[config.mk]
export PLATFORM = asap7
export DESIGN_NAME = command_frame_assembler
export DESIGN_NICKNAME = d
export VERILOG_FILES = /design/src/rtl/command_frame_assembler.sv
export SDC_FILE = /design/constraint.sdc
export NUM_CORES = 1
export LEC_CHECK = 0
export ABC_AREA = 1
export BUFFER_PORTS_ARGS = -buffer_cell BUFx2_ASAP7_75t_R
export CORE_MARGIN = 1
export CORE_UTILIZATION = 45
export CORNER = WC
export CTS_CLUSTER_DIAMETER = 40
export DETAILED_ROUTE_END_ITERATION = 10
export PLACE_DENSITY = 0.67
export SLEW_MARGIN = 20
export SYNTH_ARGS = -nofsm -noshare
export SYNTH_HDL_FRONTEND = slang
export SYNTH_SLANG_ARGS = --single-unit
[constraint.sdc]
# times in ps, capacitances in fF
create_clock -name clk_i -period 500 [get_ports clk_i]
set_clock_uncertainty 15 [all_clocks]
set_input_delay 25 -clock clk_i [delete_from_list [all_inputs] [get_ports clk_i]]
set_output_delay 25 -clock clk_i [all_outputs]
set_load 5 [all_outputs]
[src/rtl/command_frame_assembler.sv]
// command_frame_assembler: builds 8-byte SPI command frames and serves back the core response byte-wise.
// Define FRAME_TIMEOUT_EN to discard partial frames after TIMEOUT_CYCLES idle cycles.
module command_frame_assembler #(
    parameter int RESP_DELAY     = 2,
    parameter int TIMEOUT_CYCLES = 4096
) (
    input  logic        clk_i,
    input  logic        rst_i,
    input  logic        rx_valid_i,
    input  logic [7:0]  rx_byte_i,
    output logic [7:0]  tx_byte_o,
    output logic [7:0]  instruction_o,
    output logic [23:0] address_o,
    output logic [31:0] value_o,
    output logic        frame_valid_o,
    input  logic        frame_ready_i,
    input  logic [31:0] result_i,
    input  logic [31:0] stream_i,
    output logic        overflow_o,
    output logic        timeout_o
);
    typedef enum logic [1:0] {IDLE, WAIT, CAPTURE} resp_state_t;

    resp_state_t state, state_next;
    logic [2:0]  idx, idx_next;
    logic [55:0] shadow;
    logic [31:0] resp;
    logic [7:0]  op_lat, tx_next;
    logic [3:0]  cnt;
    logic [63:0] tx_word;
    logic        complete, accept, pending, ovf_next, tmo_fire, tmo_next;

    if (RESP_DELAY < 1 || RESP_DELAY > 15 || TIMEOUT_CYCLES < 2 || TIMEOUT_CYCLES > 65535) begin : g_bad_param
        $error("command_frame_assembler: parameter out of range");
    end

    assign complete = rx_valid_i && idx == 3'd7;
    assign accept   = frame_valid_o && frame_ready_i;
    assign pending  = frame_valid_o && !frame_ready_i;
    assign ovf_next = overflow_o | (complete & pending);
    assign tmo_next = timeout_o | tmo_fire;
    assign idx_next = tmo_fire ? 3'd0 : rx_valid_i ? idx + 3'd1 : idx;

    // Status byte reflects flags as they will be after this cycle's event.
    assign tx_word = {ovf_next, tmo_next, 6'b0, resp, op_lat, 16'h0};
    assign tx_next = tx_word[{3'd7 - idx_next, 3'b0} +: 8];

`ifdef FRAME_TIMEOUT_EN
    logic [15:0] idle;

    assign tmo_fire = !rx_valid_i && idx != 3'd0 && idle == 16'(TIMEOUT_CYCLES - 1);

    always_ff @(posedge clk_i) begin
        if (rst_i) begin
            idle      <= '0;
            timeout_o <= 1'b0;
        end else if (rx_valid_i || tmo_fire) begin
            idle      <= '0;
            timeout_o <= tmo_next;
        end else if (idx != 3'd0) begin
            idle      <= idle + 16'd1;
        end
    end
`else
    assign tmo_fire  = 1'b0;
    assign timeout_o = 1'b0;
`endif

    always_ff @(posedge clk_i) begin
        if (rst_i) begin
            idx           <= '0;
            shadow        <= '0;
            tx_byte_o     <= '0;
            instruction_o <= '0;
            address_o     <= '0;
            value_o       <= '0;
            frame_valid_o <= 1'b0;
            overflow_o    <= 1'b0;
        end else begin
            idx        <= idx_next;
            overflow_o <= ovf_next;
            if (tmo_fire)
                shadow <= '0;
            else if (rx_valid_i)
                shadow <= {shadow[47:0], rx_byte_i};
            if (rx_valid_i || tmo_fire)
                tx_byte_o <= tx_next;
            if (complete && !pending) begin
                {instruction_o, address_o, value_o} <= {shadow, rx_byte_i};
                frame_valid_o <= 1'b1;
            end else if (accept) begin
                frame_valid_o <= 1'b0;
            end
        end
    end

    always_comb begin
        state_next = IDLE;
        if (accept)
            state_next = (RESP_DELAY == 1) ? CAPTURE : WAIT;
        else if (state == WAIT)
            state_next = (cnt == 4'(RESP_DELAY - 1)) ? CAPTURE : WAIT;
    end

    always_ff @(posedge clk_i) begin
        if (rst_i) begin
            state  <= IDLE;
            cnt    <= '0;
            op_lat <= '0;
            resp   <= '0;
        end else begin
            state <= state_next;
            if (accept) begin
                op_lat <= instruction_o;
                cnt    <= 4'd1;
            end else if (state == WAIT) begin
                cnt    <= cnt + 4'd1;
            end
            if (state == CAPTURE)
                resp <= op_lat == 8'h02 ? result_i : op_lat == 8'h03 ? stream_i : resp;
        end
    end
endmodule
Yosys cells after proc, flatten, opt, wreduce, memory -nomap -nowiden
Index checks and enable logic that the tools add are counted.
{"block": "totals", "register_bits": 179, "out_inout_bits": 75}
{"block": "classes", "n_addsub": 3, "eq_ne": 6, "n_shift": 1, "mux": 10, "bitwise_logic": 3, "n_reduce_logical": 12}
{"operator": "$mux 32", "count": 2}
{"operator": "$shiftx 64x7->8", "count": 1}
{"operator": "$eq 8x2->1 const B", "count": 2}
{"operator": "$mux 1", "count": 6}
{"operator": "$reduce_bool 2->1", "count": 3}
{"operator": "$add 4x1->4 const B", "count": 1}
{"operator": "$eq 4x1->1 const B", "count": 1}
{"operator": "$logic_and 1x1->1", "count": 4}
{"operator": "$add 3x1->3 const B", "count": 1}
{"operator": "$eq 3x3->1 const B", "count": 1}
{"operator": "$mux 3", "count": 1}
{"operator": "$reduce_or 3->1", "count": 1}
{"operator": "$sub 3x3->3 const A", "count": 1}
{"operator": "$eq 2x1->1 const B", "count": 1}
{"operator": "$eq 2x2->1 const B", "count": 1}
{"operator": "$logic_not 1->1", "count": 2}
{"operator": "$mux 2", "count": 1}
{"operator": "$reduce_and 2->1", "count": 1}
{"operator": "$reduce_or 2->1", "count": 1}
{"operator": "$and 1x1->1", "count": 1}
{"operator": "$not 1->1", "count": 1}
{"operator": "$or 1x1->1", "count": 1}

Longest topological paths before layout
Gate-level depths: netlist (run 1).
{"block": "depth", "depth_word": 5, "ltp_mapped": 10, "ltp_nobuf": 8}

Least setup slack after synthesis (run 1)
Ideal clock, no wire load.
{"block": "synth_timing", "kind": "register -> register", "startpoint": "reg idx[0]", "endpoint": "reg instruction_o[0]", "setup_ps": 28.9, "arrival_time_ps": 351.7, "slack_ps": 104.5, "stages_incl_launch_ff": 8, "n_path_buf": 2, "path_cell_list": "DFFHQNx1 NOR2x2 AND2x4 OA21x2 BUFx6f BUFx4f AOI21x1 OA21x2"}
{"block": "synth_via", "elab_chain_cells": 3}
{"item": "from (decl)", "line_no": "25", "text": "logic [2:0] idx, idx_next;"}
{"item": "from (signal assigned)", "line_no": "80", "text": "idx <= idx_next;"}
{"item": "$eq 3x3->1", "line_no": "37", "text": "assign complete = rx_valid_i && idx == 3'd7;"}
{"item": "$logic_and 1x1->1", "line_no": "37"}
{"item": "$logic_and 1x1->1", "line_no": "88", "text": "if (complete && !pending) begin"}
{"item": "to (signal assigned)", "line_no": "89", "text": "{instruction_o, address_o, value_o} <= {shadow, rx_byte_i};"}
{"item": "to (decl)", "line_no": "12", "text": "output logic [7:0] instruction_o,"}
No other way between the ends.
A chain may end at the register's enable or synchronous reset.

Worst setup path in the final report (run 1)
{"block": "layout_timing", "startpoint": "reg op_lat[3]", "endpoint": "reg resp[14]"}
{"block": "layout_via", "elab_chain_cells": 3, "elab_cells_between_ends": 5, "cone_classes": "eq/ne (2); mux (1); reduce/logical (2)"}
{"item": "from (decl)", "line_no": "28", "text": "logic [7:0] op_lat, tx_next;"}
{"item": "from (signal assigned)", "line_no": "114", "text": "op_lat <= instruction_o;"}
{"item": "$eq 8x2->1", "line_no": "120", "text": "resp <= op_lat == 8'h02 ? result_i : op_lat == 8'h03 ? stream_i : resp;"}
{"item": "$reduce_bool 2->1 (no line)"}
{"item": "$reduce_and 2->1 (no line)"}
{"item": "to (signal assigned)", "line_no": "120"}
{"item": "to (decl)", "line_no": "27", "text": "logic [31:0] resp;"}
Several ways; a longest one is shown, not always the timed one.

==> impl_results.md, run 1 <==
- M3 wire length: 1290 µm
- DR vias: 9031
- Total GRT Usage: 9.11%
- # port buffers: 149
- Leakage Power: 2.09 µW
- Starting Density: 45.8%
- Fin crit period: 475 ps
- Dominant synthesized flop cell: DFFHQNx1
- Period utilization: 95.0%
- Antenna Violating Nets Remaining: 0
- Worst hold path type: in -> reg
- DR iter-0 viols: 193
- DR DRC count: 0
- Yosys cell types: 31
- First-pass DRT Iterations: 3
- CP Class: reg -> reg
- H-Tree Level Count: 4
- Synth warnings: 1
- Postcts setup bufs: 0
- Largest net degree at the start of global routing: 64
- TritonCTS clock tree: built
- Post-synth top cells: AOI21x1 (187), DFFHQNx1 (179), INVx1 (168)
- Worst-skew pair later-pin latency: 128 ps
- VDD IR max: 3.40 mV
- Routed WL: 2510 µm
- Cell with the most instances after synthesis: AOI21x1
- Antenna cells: 0
- Clock root buffer: BUFx4
- Fin nets: 1367
- Register area share after synthesis: 43.0%
- Vias per std cell: 6.34
- Final setup violation count: 0
- Max frequency: 2.10 GHz
- CTS Buffer Depth: 2
- First-pass GRT wire length: 4120 µm
- DP HPWL: 1620 µm
- # Max-Cap Violations: 0
- Biggest area consumer among synthesized cells: DFFHQNx1
- Final core utilization: 58.4%
- Dpl cells: 1154
- Slew @ Worst Pin: 247 ps
- Worst Path Arrival: 565 ps
- Gr ovfl total: 0
- Synth Instances: 942
- Design area: 155 µm²
- Worst path required time: 590 ps
- Syn avg cell area: 0.129 µm²
- Routed wl M4: 154 µm
- Top cells by area, synth: DFFHQNx1 (43%), AOI21x1 (18%), OAI21x1 (7.1%), OA21x2 (7.0%), INVx1 (6.1%)
- Routability cong.: 0.534
- DP Area: 131 µm²
- Syn Std Cell Area: 121 µm²
- Async set-reset flop share out of synthesis: 0%
- Crit start category: register
- Setup TNS: 0 ps
- I/O pins: 151
- Clock-pin slew on the worst setup and hold paths: 27 ps
- Routed len/inst: 1.76 µm
- Vias in the first global route: 8603
- Core area: 265 µm²
- Synth-to-Final Area Change: 27.4%
- Die width: 18.4 µm
- Relative slew slack: 22.9%
- CTS Buf Count: 17
- FP Rows: 60
- Die height: 18.4 µm
- M2 WL: 999 µm
- Layout Cells excl Fill: 1424
- Final hold violation count: 0
- Yosys reg bits: 179
- P per Cell Area: 4700 mW/mm²
- Mapped Nets: 1018
- Crit path max fanout: 31
- Area of the die: 340 µm²
- CP endpoint kind: register
- Outcome: completed
- RSZ-0062 raised after global routing: no
- Top sig layer: M5
- CTS sink count: 179
- Max Slew Vio Count: 0
- Top-area cell type share of the netlist area: 43.0%
- Share of post-route cells with drive strength above 1: 41.9%
## placed cells by master, fill, tap and decap left out
cell type,synthesis,layout
BUFx2,46,393
AOI21x1,187,187
DFFHQNx1,179,179
INVx1,168,168
OA21x2,83,83
OAI21x1,74,74
AO21x1,66,66
AND3x1,44,44
BUFx10,0,19
OR3x1,17,17
NOR2x1,10,10
NAND2x1,9,9
OR2x2,8,8
INVx5,2,5
AND2x2,4,4
BUFx6f,8,4
NOR2x2,3,3
AND2x4,3,3
INVx6,1,3
BUFx3,13,3
INVx2,2,2
AND4x1,2,2
INVx3,1,2
BUFx4,0,2
BUFx24,0,2
BUFx5,1,2
NOR3x2,1,1
NAND3x2,1,1
OR4x1,1,1
XNOR2x2,1,1
XOR2x2,1,1
TIELOx1,1,1
CKINVDCx8,0,1
CKINVDCx6p67,0,1
BUFx8,0,1
BUFx4f,4,1
## cell type report
cell class | count | area [µm²]
Clock inverter | 8 | 1.28
Inverter | 174 | 7.86
Clock buffer | 24 | 5.00
Sequential cell | 179 | 52.2
Multi-Input combinational cell | 515 | 54.8
Tap cell | 120 | 3.50
Timing Repair Buffer | 403 | 30.0
Fill cell | 1302 | 110
Tie cell | 1 | 0.0437
## flip-flops by register name, summed over array words and instances, names as in the netlist
register and count:
resp 32, state 2, address_o 24, value_o 32, cnt 4, op_lat 8
tx_byte_o 8, idx 3, frame_valid_o 1, shadow 56, overflow_o 1, instruction_o 8
## kinds of logic (layout without fill, tap and decap cells)
logic type	Yosys count	count (layout)	share of synthesized area [%]
AO/OA/AOI/OAI	410	410	36.8
buffers and inverters	247	609	11.8
flip-flops	179	179	43.0
AND/OR/NAND/NOR	103	103	8.08
XOR/XNOR	2	2	0.264
other	1	1	0.0360
## timing repair
| item | CTS | global route |
|---|---|---|
| resized for setup | 0 | 3 |
| setup endpoints to repair | 0 | 22 |
| hold buffers | 236 | 2 |
| hold endpoints to repair | 100 | 4 |
## report_power, final
| group | internal (µW) | total [µW] | switching, µW | leakage [µW] |
|---|---|---|---|---|
| Combinational | 32.9 | 71.2 | 36.9 | 1.50 |
| Clock | 173 | 304 | 131 | 0.120 |
| Sequential | 342 | 352 | 8.86 | 0.466 |
## per-stage QoR
stage	total power [µW]	setup slack [ps]	hold WS, ps
6_report	727	24.8	7.29
5_1_grt	744	6.36	5.06
4_1_cts	729	18.5	0.282
3_5_place_dp	419	72.5	53.1
3_3_place_gp	419	76.4	53.6
2_1_floorplan	407	104	23.5
## worst max-delay path: stages, from the launching register on
cell,delay [ps]
DFFHQNx1,84
AND2x2,45
AND3x1,62
BUFx4f,71
AND3x1,54
BUFx2,29
OAI21x1,12
BUFx2,32
INVx1,13
BUFx2,27
## worst paths after layout
| check | start | endpoint | slack, ps | cells after the start |
|---|---|---|---|---|
| worst max-delay path | op_lat[3] | resp[14] | 25 | 9 |
| worst min-delay path | frame_ready_i | cnt[0] | 7 | 4 |
| worst max register to register | op_lat[3] | resp[14] | 25 | 9 |
| worst min register to register | shadow[44] | shadow[52] | 64 | 1 |
## per-layer routing
metal | vias to the layer above | GRT usage [%]
M7 | - | 0
M6 | 0 | 0
M5 | 0 | 2.03
M4 | 82 | 2.68
M3 | 347 | 19.3
M2 | 4839 | 20.3
M1 | 3763 | -
No activity file was read; power rests on OpenSTA's default activity.
==> run 2, diff against run 1 <==
==> constraint.sdc (replaced) <==
# times in ps, capacitances in fF
create_clock -name clk_i -period 500 [get_ports clk_i]
set_clock_uncertainty 15 [all_clocks]
set_input_delay 75 -clock clk_i [delete_from_list [all_inputs] [get_ports clk_i]]
set_output_delay 75 -clock clk_i [all_outputs]
set_load 5 [all_outputs]
==> impl_results.md, run 2 (synthesized netlist as in run 1, its figures left out) <==
- First-pass GRT wire length: 3840 µm (-6.9%)
- Clock root buffer: BUFx4
- Final hold violation count: 0 (unchanged)
- Leakage Power: 1.89 µW (-9.7%)
- Fin Hold WS: 7.35 ps (+0.0646 ps)
- Total Power: 739 µW (+1.7%)
- Postcts setup bufs: 0 (unchanged)
- TritonCTS clock tree: built
- Worst Hold End: resp[5]
- Period utilization: 94.5% (-0.56 points)
- Worst Path Arrival: 573 ps (+8 ps)
- First-pass DRT Iterations: 3 (unchanged)
- CTS Buffer Depth: 2 (unchanged)
- CTS sink count: 179 (unchanged)
- HP Start: stream_i[5]
- Final setup violation count: 0 (unchanged)
- CTS Buf Count: 17 (unchanged)
- DP Area: 131 µm² (+0.36%)
- Worst-skew pair later-pin latency: 127 ps (about the same)
- Design area: 145 µm² (-6.0%)
- Layout Cells excl Fill: 1272 (-11%)
- Total GRT Usage: 8.47% (-0.64 points)
- FF-to-FF End: tx_byte_o[3]
- Routed len/inst: 1.83 µm (+3.7%)
- Commonest non-fill, non-tap cell in the layout: BUFx2
- Worst path required time: 600 ps (+11 ps)
- Vias in the first global route: 7901 (-8.2%)
- Most frequent cells in the layout: BUFx2 (236), AOI21x1 (187), DFFHQNx1 (179), INVx1 (168), OA21x2 (83)
- Area of the die: 340 µm² (unchanged)
- Die height: 18.4 µm (unchanged)
- Fin nets: 1215 (-11%)
- Routed wl M4: 146 µm (-5.2%)
- RSZ-0062 raised after global routing: no
- Relative slew slack: 23.2% (+0.36 points)
- Crit path max fanout: 18 (-42%)
- Largest regs: shadow (56), resp (32), value_o (32)
- Gr ovfl total: 0 (unchanged)
- CP Class: reg -> reg
- Clock-pin slew on the worst setup and hold paths: 29 ps (+2 ps)
- Max Slew Vio Count: 0 (unchanged)
- Worst hold path type: in -> reg
- Die width: 18.4 µm (unchanged)
- Hold path depth: 6 (+2)
- Starting Density: 45.8% (unchanged)
- Core area: 265 µm² (unchanged)
- Worst r2r src: idx[0]
- FP Rows: 60 (unchanged)
- Synth-to-Final Area Change: 19.8%
- Largest net degree at the start of global routing: 58 (-9.4%)
- P per Cell Area: 5080 mW/mm² (+8.2%)
- Vias per std cell: 6.51 (+2.6%)
- Dpl cells: 1158 (+0.35%)
- M3 wire length: 1140 µm (-11%)
- Antenna cells: 0 (unchanged)
- Reg with most FFs: shadow
- DR vias: 8278 (-8.3%)
- M2 WL: 967 µm (-3.2%)
- Max reg flops: 56 (unchanged)
- Register-to-Register Path Depth: 7 (-2)
- Routed WL: 2330 µm (-7.4%)
- CP endpoint kind: register
- DR DRC count: 0 (unchanged)
- H-Tree Level Count: 4 (unchanged)
- Slew @ Worst Pin: 246 ps (-1.16 ps)
- # Max-Cap Violations: 0 (unchanged)
- DR iter-0 viols: 179 (-7.3%)
- # port buffers: 149 (unchanged)
- Routability cong.: 0.539 (+0.97%)
- Outcome: completed
- Crit start category: register
- Max frequency: 2.12 GHz (+0.59%)
- VDD IR max: 3.07 mV (-9.8%)
- I/O pins: 151 (unchanged)
- Fin crit period: 472 ps (-2.80 ps)
- Share of post-route cells with drive strength above 1: 34.2% (-7.7 points)
- Setup TNS: 0 ps (unchanged)
- Setup slack, reg-to-reg: 28 ps (+3 ps)
- DP HPWL: 1670 µm (+2.8%)
- Antenna Violating Nets Remaining: 0 (unchanged)
==> run 2: changes by cell type in the layout (fill, tap and decap cells not counted), sizes merged <==
cell	before	now
BUF	427	273
CKINVDC	2	8
INV	180	176
==> run 2: worst max path at each step <==
| stage | start | slack, ps | to | depth (start not counted) |
|---|---|---|---|---|
| 5_1_grt | idx[0] | 4 | tx_byte_o[3] | 7 |
| 4_1_cts | idx[0] | 11 | tx_byte_o[3] | 6 |
| 3_5_place_dp | idx[0] | 17 | tx_byte_o[3] | 6 |
| 6_report | idx[0] | 28 | tx_byte_o[3] | 7 |
| 2_1_floorplan | idx[0] | 104 | instruction_o[0] | 7 |
| 3_3_place_gp | idx[0] | 23 | tx_byte_o[1] | 6 |
==> run 2: critical path, stage by stage, from the launching register on <==
cell and delay, ps:
DFFHQNx1 125, AND2x4 67, NOR2x1 75, INVx3 67
NAND2x1 38, AOI21x1 25, AOI21x1 26, AOI21x1 19
==> run 2: metal layers <==
metal / track usage (%) / vias to the layer above / share of wire, %
M3: 16.8 / 314 / 49
M5: 2.04 / 0 / 2.9
M2: 19.9 / 4419 / 42
M6: 0 / 0 / 0
M4: 2.67 / 86 / 6.3
M1: - / 3459 / -
M7: 0 / - / 0
==> run 2: power by group <==
part / switching (µW) / internal, µW
Clock: 143 / 184
Combinational: 33.6 / 25.3
Sequential: 9.20 / 342
==> run 2: area by class of cell <==
| cell class | count | area [µm²] |
|---|---|---|
| Fill cell | 1375 | 120 |
| Multi-Input combinational cell | 515 | 54.8 |
| Clock buffer | 22 | 5.09 |
| Tap cell | 120 | 3.50 |
| Tie cell | 1 | 0.0437 |
| Sequential cell | 179 | 52.2 |
| Clock inverter | 10 | 2.87 |
| Timing Repair Buffer | 251 | 19.0 |
| Inverter | 174 | 7.87 |
==> run 2: stage by stage <==
| step | utilization [%] | setup WS [ps] |
|---|---|---|
| final | 54.9 | 27.6 |
| after global routing | 54.9 | 4.25 |
| after CTS | 54.9 | 10.6 |
| after detailed placement | 49.6 | 16.6 |
| after global placement | 49.6 | 22.9 |
| after floorplan | - | 104 |
==> run 2: timing repair <==
action                                 in CTS  in global routing
resized for setup                           0                  1
setup endpoints to repair                   0                  8
endpoints found under the hold margin      49                  0
hold buffers                               82                  0
==> run 3, diff against run 2 <==
--- a/config.mk
+++ b/config.mk
@@ -12,6 +12,7 @@
 export CORNER = WC
 export CTS_CLUSTER_DIAMETER = 40
 export DETAILED_ROUTE_END_ITERATION = 10
+export HOLD_SLACK_MARGIN = 6.0
 export PLACE_DENSITY = 0.67
 export SLEW_MARGIN = 20
 export SYNTH_ARGS = -nofsm -noshare
==> constraint.sdc (replaced) <==
# times in ps, capacitances in fF
create_clock -name clk_i -period 460 [get_ports clk_i]
set_clock_uncertainty 15 [all_clocks]
set_input_delay 69 -clock clk_i [delete_from_list [all_inputs] [get_ports clk_i]]
set_output_delay 69 -clock clk_i [all_outputs]
set_load 5 [all_outputs]
==> impl_results.md, run 3 (synthesized netlist as in run 1, its figures left out) <==
- I/O pins: 151 (unchanged)
- Period utilization: 96.6% (+2.1 points)
- H-Tree Level Count: 4 (unchanged)
- CP Class: reg -> reg
- Worst path required time: 564 ps (-36 ps)
- Vias in the first global route: 8173 (+3.4%)
- Routed WL: 2350 µm (+1.2%)
- Worst-skew pair later-pin latency: 126 ps (about the same)
- Antenna cells: 0 (unchanged)
- Layout Cells excl Fill: 1339 (+5.3%)
- Max Slew Vio Count: 0 (unchanged)
- Max frequency: 2.25 GHz (+6.3%)
- Setup TNS: 0 ps (unchanged)
- Routability cong.: 0.527 (-2.2%)
- # Max-Cap Violations: 0 (unchanged)
- Slew @ Worst Pin: 226 ps (-19.8 ps)
- Commonest non-fill, non-tap cell in the layout: BUFx2
- Most frequent cells in the layout: BUFx2 (300), AOI21x1 (187), DFFHQNx1 (179), INVx1 (168), OA21x2 (83)
- Max reg flops: 56 (unchanged)
- Core area: 265 µm² (unchanged)
- Reg with most FFs: shadow
- DR iter-0 viols: 160 (-11%)
- Crit path max fanout: 33 (+15)
- Largest regs: shadow (56), resp (32), value_o (32)
- Vias per std cell: 6.39 (-1.9%)
- TritonCTS clock tree: built
- Total GRT Usage: 8.52% (+0.045 points)
- Dpl cells: 1163 (+0.43%)
- Synth-to-Final Area Change: 23.3%
- DR vias: 8551 (+3.3%)
- Crit start category: register
- Fin nets: 1282 (+5.5%)
- Share of post-route cells with drive strength above 1: 37.8% (+3.6 points)
- Relative slew slack: 29.4% (+6.2 points)
- Final hold violation count: 0 (unchanged)
- First-pass DRT Iterations: 3 (unchanged)
- Fill count: 1309 (-4.8%)
- Starting Density: 45.8% (unchanged)
- Worst Path Arrival: 548 ps (-25 ps)
- Area of the die: 340 µm² (unchanged)
- Leakage Power: 1.93 µW (+2.4%)
- FP Rows: 60 (unchanged)
- P per Cell Area: 5250 mW/mm² (+3.3%)
- Footprint of the multi-input gates: 54.9 µm² (about the same)
- Clock-pin slew on the worst setup and hold paths: 28 ps (about the same)
- Gr ovfl total: 0 (unchanged)
- Die height: 18.4 µm (unchanged)
- CP endpoint kind: register
- Clock root buffer: BUFx4
- Die width: 18.4 µm (unchanged)
- # port buffers: 149 (unchanged)
- DR DRC count: 0 (unchanged)
- FF/Latch Area: 52.2 µm² (unchanged)
- Outcome: completed
- DP HPWL: 1660 µm (-0.87%)
- CTS Buffer Depth: 2 (unchanged)
- Fin crit period: 444 ps (-28.1 ps)
- Routed len/inst: 1.76 µm (-3.9%)
- Antenna Violating Nets Remaining: 0 (unchanged)
- Fin Hold WS: 9.06 ps (+1.70 ps)
- VDD IR max: 3.83 mV (+25%)
- Largest net degree at the start of global routing: 73 (+26%)
- CTS Buf Count: 17 (unchanged)
- RSZ-0062 raised after global routing: no
- CTS sink count: 179 (unchanged)
- Worst hold path type: in -> reg
- First-pass GRT wire length: 3880 µm (+1.2%)
- Final setup violation count: 0 (unchanged)
[run 3: cell types whose count changed in the layout (fill, tap and decap cells not counted), sizes merged]
cell,delta
BUF,+65
CKINVDC,-1
INV,+3
[run 3: worst max-delay path, cell delays in order, from the launching register on]
cell and delay (ps):
DFFHQNx1 84, AND4x1 70, BUFx3 79, AND2x6 83, OAI21x1 30, OAI21x1 22, BUFx2 29, INVx1 10
[run 3: timing repair]
item,CTS,global route
setup buffers,0,0
hold buffers,142,2
endpoints found under the setup margin,0,17
gates resized for setup,0,1
endpoints found under the hold margin,72,2
[run 3: metrics by stage]
step                      setup slack [ps]  power [µW]  area, µm²  util [%]
after CTS                             7.62         789        150      56.4
after floorplan                       64.5         442        121         -
after global routing                  1.48         805        150      56.5
final                                 15.6         786        150      56.5
after detailed placement              34.3         456        132      49.8
after global placement                41.4         456        132      49.8
[run 3: routing by layer]
layer | track usage [%] | wire (µm) | up-vias
M6 | 0 | 0 | 0
M5 | 1.84 | 60 | 0
M4 | 2.74 | 152 | 77
M7 | 0 | 0 | -
M3 | 17.0 | 1160 | 318
M2 | 20.0 | 977 | 4563
M1 | - | - | 3593
[run 3: path summary, 6_finish.rpt]
| path | start | end | slack, ps | cells after the start |
|---|---|---|---|---|
| max | op_lat[5] | resp[31] | 16 | 7 |
| min reg2reg | shadow[22] | shadow[30] | 63 | 1 |
| min | frame_ready_i | frame_valid_o | 9 | 4 |
| max reg2reg | op_lat[5] | resp[31] | 16 | 7 |
[run 3: report_power, final]
group	internal, µW	switching [µW]	leakage [µW]
clock	174	154	0.117
sequential	372	9.38	0.466
combinational	34.8	39.7	1.35
[run 3: cell type report]
cell class | count | share of cell area (%)
multi-input combinational | 515 | 36.6
sequential | 179 | 34.9
timing repair buffer | 318 | 16.0
inverter | 174 | 5.25
clock buffer | 20 | 2.91
tap | 120 | 2.34
clock inverter | 12 | 1.93
tie | 1 | 0.0292
